--- config.mk ---
export PLATFORM = asap7
export DESIGN_NAME = writeback_regfile
export DESIGN_NICKNAME = d
export VERILOG_FILES = /design/src/rtl/writeback_regfile.sv
export SDC_FILE = /design/constraint.sdc
export NUM_CORES = 2
export LEC_CHECK = 0
export BUFFER_PORTS_ARGS = -buffer_cell BUFx2_ASAP7_75t_R
export CORE_MARGIN = 1
export CORE_UTILIZATION = 57
export CORNER = BC
export CTS_CLUSTER_DIAMETER = 8
export CTS_CLUSTER_SIZE = 25
export DETAILED_ROUTE_END_ITERATION = 8
export HOLD_SLACK_MARGIN = 15.0
export MAX_ROUTING_LAYER = M5
export PLACE_DENSITY_LB_ADDON = 0.25
export RECOVER_POWER = 100
export SLEW_MARGIN = 20
export SYNTH_ARGS = -nofsm -noshare
export SYNTH_HDL_FRONTEND = slang
export SYNTH_SLANG_ARGS = --single-unit
--- constraint.sdc ---
# times in ps, capacitances in fF
create_clock -name clk -period 270 [get_ports clk]
set_input_delay 54 -clock clk [delete_from_list [all_inputs] [get_ports clk]]
set_output_delay 54 -clock clk [all_outputs]
set_load 1 [all_outputs]
--- src/rtl/writeback_regfile.sv ---
// Writeback stage: result select, 31x32 register file with r0 hardwired to 0, and retire counter.
// Optional same-cycle write-to-read bypass when REGFILE_BYPASS_EN is defined.
module writeback_regfile #(
  parameter int COUNT_W = 32
) (
  input  logic               clk,
  input  logic               rst_n,
  input  logic               regwriteW,
  input  logic               memtoregW,
  input  logic [31:0]        rdW,
  input  logic [31:0]        aluoutW,
  input  logic [4:0]         writeregW,
  input  logic [4:0]         a1,
  input  logic [4:0]         a2,
  output logic [31:0]        rd1,
  output logic [31:0]        rd2,
  output logic [31:0]        resultW,
  output logic [COUNT_W-1:0] wbcount
);

  logic [31:0]        regs_q [31:1];
  logic [COUNT_W-1:0] wbcount_q;
  logic [COUNT_W-1:0] wbcount_d;
  logic               wr_en;

  assign resultW   = memtoregW ? rdW : aluoutW;
  // Writes to r0 are dropped entirely, including the retire count.
  assign wr_en     = regwriteW && (writeregW != 5'd0);
  assign wbcount_d = wbcount_q + COUNT_W'(1);
  assign wbcount   = wbcount_q;

  always_ff @(posedge clk or negedge rst_n) begin
    if (!rst_n) begin
      for (int i = 1; i < 32; i++) begin
        regs_q[i] <= '0;
      end
      wbcount_q <= '0;
    end else if (wr_en) begin
      regs_q[writeregW] <= resultW;
      wbcount_q         <= wbcount_d;
    end
  end

  always_comb begin
    rd1 = '0;
    if (a1 != 5'd0) begin
      rd1 = regs_q[a1];
`ifdef REGFILE_BYPASS_EN
      if (rst_n && wr_en && (a1 == writeregW)) begin
        rd1 = resultW;
      end
`endif
    end
  end

  always_comb begin
    rd2 = '0;
    if (a2 != 5'd0) begin
      rd2 = regs_q[a2];
`ifdef REGFILE_BYPASS_EN
      if (rst_n && wr_en && (a2 == writeregW)) begin
        rd2 = resultW;
      end
`endif
    end
  end

endmodule

# Word-level counts from Yosys, hierarchy flattened
# Cells that the tools add are included.
dict set report op_classes {
  eq_ne 0
  n_mux 10
  n_reduce_logical 5
  shift 0
  n_div 0
  multipliers 0
  bitwise 0
  add_sub_neg 1
  magnitude_cmp 4
}
# cell n
set op_table {}
lappend op_table {{992-bit bitwise mux} 1}
lappend op_table {{32-bit binary-select mux with 5-bit select} 2}
lappend op_table {{32-bit 2-to-1 mux} 6}
lappend op_table {{32-bit demux with 5-bit select} 1}
lappend op_table {{32-bit by 1-bit adder with 32-bit output, second input constant} 1}
lappend op_table {{5-bit by 6-bit < comparator with 1-bit output, second input constant} 3}
lappend op_table {{5-bit nonzero test} 3}
lappend op_table {{5-bit by 1-bit >= comparator with 1-bit output, second input constant} 1}
lappend op_table {{1-bit logical AND} 2}
dict set report totals {
  latchBits 0
  inputBits 83
  ram_bits 0
  mem_bits_ro 0
  reg_bits 1024
  n_memories 0
  out_inout_bits 128
}

# Depth between registers and ports, before layout
dict set report logic_depth {
  ltp_word 5
  mapped_depth 9
}

# Worst setup path after synthesis
# Ideal clock, no wire load.
dict set report synth_timing {
  path_type {input port to output port}
  from {input port a1[0]}
  to {output port rd1[11]}
  t_arrival_ps 220.4
  setup_slack_ps -4.4
  stages 8
  required_ps 216.0
  path_cell_list {BUFx2 BUFx3 BUFx2 BUFx2 NAND2x1 OA211x2 OA33x2 AO21x1}
}
dict set report synth_via {
  elab_chain_len 3
  word_cells_on_any_way 4
  classes_between {3 x mux; 1 x reduce/logical}
}
# item line_no
set synth_lines {}
lappend synth_lines {{start: declaration} 13} ;# input logic [4:0] a1,
lappend synth_lines {{32-bit binary-select mux with 5-bit select} 47} ;# rd1 = regs_q[a1];
lappend synth_lines {{32-bit 2-to-1 mux (implied by the code)} 47}
lappend synth_lines {{32-bit 2-to-1 mux (*)} 46} ;# if (a1 != 5'd0) begin
lappend synth_lines {{end: declaration} 15} ;# output logic [31:0] rd1,
# Mark *: on every way between the ends. The rest lies on a longest branch, timed or not. The select of a mux whose other input is x is not followed.

# Final worst setup path
dict set report layout_timing {
  from {register regs_q[724] (netlist name)}
  to {output port rd2[20]}
}
dict set report layout_via {
  elab_chain_len 3
}
# item line_no
set layout_lines {}
lappend layout_lines {{start: declaration} 21} ;# logic [31:0] regs_q [31:1];
lappend layout_lines {{start signal: indexed assignment} 39} ;# regs_q[writeregW] <= resultW;
lappend layout_lines {{32-bit binary-select mux with 5-bit select} 59} ;# rd2 = regs_q[a2];
lappend layout_lines {{32-bit 2-to-1 mux (implied by the code)} 59}
lappend layout_lines {{32-bit 2-to-1 mux} 58} ;# if (a2 != 5'd0) begin
lappend layout_lines {{end: declaration} 16} ;# output logic [31:0] rd2,
# Every way passes these cells. The select of a mux whose other input is x is not followed.

==> impl_metrics.env <==
export IMPL_cts_num_sinks=1024
export IMPL_floorplan_die_area_um2=1840
export IMPL_max_freq_mhz=3080
export IMPL_post_placement_cell_area_um2=1040
export IMPL_required_ps=216
export IMPL_final_worst_setup_slack_ps=-54.7
export IMPL_synth_ff_latch_count=1024
export IMPL_tightestPinTransition_ps=313
export IMPL_final_cell_area_excluding_filler_cells_um2=1110
export IMPL_violations="negative setup slack"
export IMPL_timing_critical_path_fanout_max=3
export IMPL_synth_compound_area_frac=0.336
export IMPL_power_static_leakage_nw=594
export IMPL_cellPowerDensity_nw_per_um2=19400
export IMPL_final_setup_viol_count=93
export IMPL_detail_route_first_pass_iterations=6
export IMPL_post_synth_xor_area_fraction=0.00465
export IMPL_arrival_ps=271
export IMPL_dp_hpwl_um=20800
export IMPL_worstHoldPathType="in2reg"
export IMPL_postSynth_asyncResetShare=1.00
export IMPL_routedWlPerCell_um=3.44
export IMPL_final_max_tran_viols=0
export IMPL_max_vdd_ir_drop_mv=9.80
export IMPL_post_synth_cell_area_avg_um2=0.134
export IMPL_synthSimpleGateAreaFrac=0.172
export IMPL_count_of_final_hold_check_violations=0
export IMPL_ys_dominant_reg_cell="DFFASRHQNx1"
export IMPL_clk_insertion_delay_late_ps=90
export IMPL_drt_first_iter_violations=2526
export IMPL_placedCellCount=8619
export IMPL_cts_tree="done"
export IMPL_synth_largest_area_cell="DFFASRHQNx1"
export IMPL_finClkSkew_ps=8.57
export IMPL_detail_route_wirelength_um=31100
export IMPL_drt_vias_per_instance=8.88
export IMPL_clock_path_buffers=3
export IMPL_r2r_slack_ps=-3
export IMPL_maximum_number_of_pins_on_one_net_before_global_route_repair=64
export IMPL_crit_path_start_kind="register"
export IMPL_grt_pass1_vias=67400
export IMPL_class_of_the_most_critical_setup_path="reg2out"
export IMPL_antenna_cells_inserted=0
export IMPL_rows=151
export IMPL_drv_max_cap_violation_count=0
export IMPL_rsz_0062_raised_after_global_routing="true"
export IMPL_io_buffer_count=210
export IMPL_synth_comb_area_leader="compound AO/OA/AOI/OAI gates"
export IMPL_yosysUniqueCellTypes=30
export IMPL_floorplan_core_area_um2=1660
export IMPL_final_core_area_utilization=0.667
export IMPL_endpoint_kind="output pin"
export IMPL_critPathLaunch="regs_q[724]$_DFFE_PN0P_"
export IMPL_die_height_um=42.9
export IMPL_share_of_yosys_cell_area_claimed_by_the_top_area_cell_type=0.407
export IMPL_synthesis_area_um2=953
export IMPL_syn_instance_count=7130
export IMPL_overflow=0
export IMPL_post_layout_total_power_mw=21.5
export IMPL_n_fill_cell=8482
export IMPL_synth_adder_area_share=0
export IMPL_synth_yosys_warnings=1
export IMPL_grt_first_pass_wirelength_um=44000
export IMPL_design_portCount=211
export IMPL_share_of_cells_above_drive_strength_1=0.391
export IMPL_areaGrowthSynthToFinish_pct=16.5
export IMPL_seq_area_frac_synth=0.407
export IMPL_multi_input_comb_area_um2=490
export IMPL_synth_top_cells_by_area="DFFASRHQNx1 (41%), OA21x2 (13%), NAND2x1 (11%)"
export IMPL_root_buffer="BUFx8"
export IMPL_cts_clk_slew_worst_paths_ps=15
export IMPL_slew_headroom=0.0232
export IMPL_status="finished with violations"
export IMPL_critical_path_reg2reg_startpoint="wbcount[4]$_DFFE_PN0P_"
export IMPL_floorplan_die_width_um=42.9
export IMPL_globalRouteTotalUtil=0.255
export IMPL_depth_of_the_worst_hold_timing_path=4
export IMPL_numCtsBuffers=85
export IMPL_hold_path_startpoint="rdW[18]"
export IMPL_final_min_clock_period_ps=325
export IMPL_final_cell_count_no_fill=9036
export IMPL_postRouteAntennaNets=0
export IMPL_via_count=80200
export IMPL_number_of_nets_in_the_finished_design=8668
export IMPL_initial_core_util=0.573
export IMPL_seq_area_um2=388
export IMPL_gp_congestion=0.711
export IMPL_drc=0
export IMPL_finalCritPeriodShare=1.20
export IMPL_worst_r2r_cell_count=5
export IMPL_cts_max_level=3
-- sequential cells by signal, indices dropped and copies added (netlist names) --
| name | cells |
|---|---|
| regs_q | 992 |
| wbcount | 32 |
-- path summary, 6_finish.rpt --
check | to
setup / recovery | rd2[20]
hold / removal | regs_q[146]$_DFFE_PN0P_
setup reg to reg | wbcount[27]$_DFFE_PN0P_
hold reg to reg | wbcount[31]$_DFFE_PN0P_
max in group asynchronous | regs_q[185]$_DFFE_PN0P_
min in group asynchronous | regs_q[548]$_DFFE_PN0P_
-- cell families (layout without fill, tap and decap cells) --
group                  after synthesis  in the layout
AO/OA/AOI/OAI                     2979           2979
XOR/XNOR                            27             27
buffers and inverters             1237           1742
flip-flops                        1024           1024
other                                1           1024
AND/OR/NAND/NOR                   1862           1862
-- through the flow --
stage          worst slack (ps)  hold WS, ps  TNS, ps
6_report                  -54.7         30.2    -3099
5_1_grt                   -61.3         20.8    -3383
4_1_cts                   -63.2         16.2    -3273
3_5_place_dp              -56.6         42.3    -2982
3_3_place_gp              -58.0         42.0    -2884
2_1_floorplan            -0.701         37.1    -21.2
-- critical path, stage by stage (launching register included) --
cell         delay [ps]
DFFASRHQNx1          50
NAND2x1               8
OA211x2              25
AO21x1               16
OA33x2               31
AO21x2               24
BUFx3                19
-- layout make-up --
cell class                 instances  area share
clock buffer                      99      0.0256
clock inverter                    61      0.0161
inverter                         491      0.0196
multi-input combinational       4868       0.441
sequential                      1024       0.350
tap                              378     0.00993
tie                             1024      0.0403
timing repair buffer            1091      0.0979
-- cells in the mapped netlist, types with 17 or more instances --
master / n
OA33x2: 64
DFFASRHQNx1: 1024
AND3x1: 74
BUFx2: 726
INVx1: 489
XNOR2x2: 20
OA21x2: 1193
AO221x1: 128
OA211x2: 520
AND2x2: 142
NAND2x1: 1199
OA221x2: 64
BUFx3: 19
OAI21x1: 46
NOR2x1: 329
AOI211x1: 56
AO21x1: 900
OR2x2: 72
OR3x1: 17
-- power breakdown --
part | total [mW] | leakage (nW) | switching (mW) | internal [mW]
registers | 8.12 | 126 | 1.12 | 7.00
logic | 7.23 | 432 | 3.16 | 4.06
clock network | 6.19 | 36.7 | 2.91 | 3.28
-- cells in the final DEF (no fill, tap or decap), types with 14 or more instances in the layout --
cell type and n:
OA21x2 1193, INVx1 486, OR2x2 71, OA221x2 64
OA33x2 64, AO21x2 28, OAI21x1 46, NOR2x1 326
DFFASRHQNx1 1024, OA211x2 520, BUFx2 336, NAND2x1 1197
BUFx16f 78, BUFx12f 29, OR4x1 14, TIEHIx1 1024
AND2x2 140, AO221x1 128, AO21x1 872, BUFx3 518
AOI211x1 56, BUFx6f 194, XNOR2x2 20, OR3x1 17
AND3x1 70
-- repair_timing --
item,in CTS,in global routing
hold endpoints to repair,378,0
hold buffers,20,0
setup buffers,159,69
gates resized for setup,141,51
endpoints found under the setup margin,64,65
gates cloned,8,4
pin swaps,309,115
-- layer usage --
metal	up-vias	routed length (um)	global-route usage
M7	-	0	-
M6	0	0	-
M5	0	1100	0.0390
M4	858	5830	0.0494
M3	8754	15500	0.412
M2	44200	8690	0.457
M1	26400	-	-
Note: power is estimated with default switching activity, not from simulation.
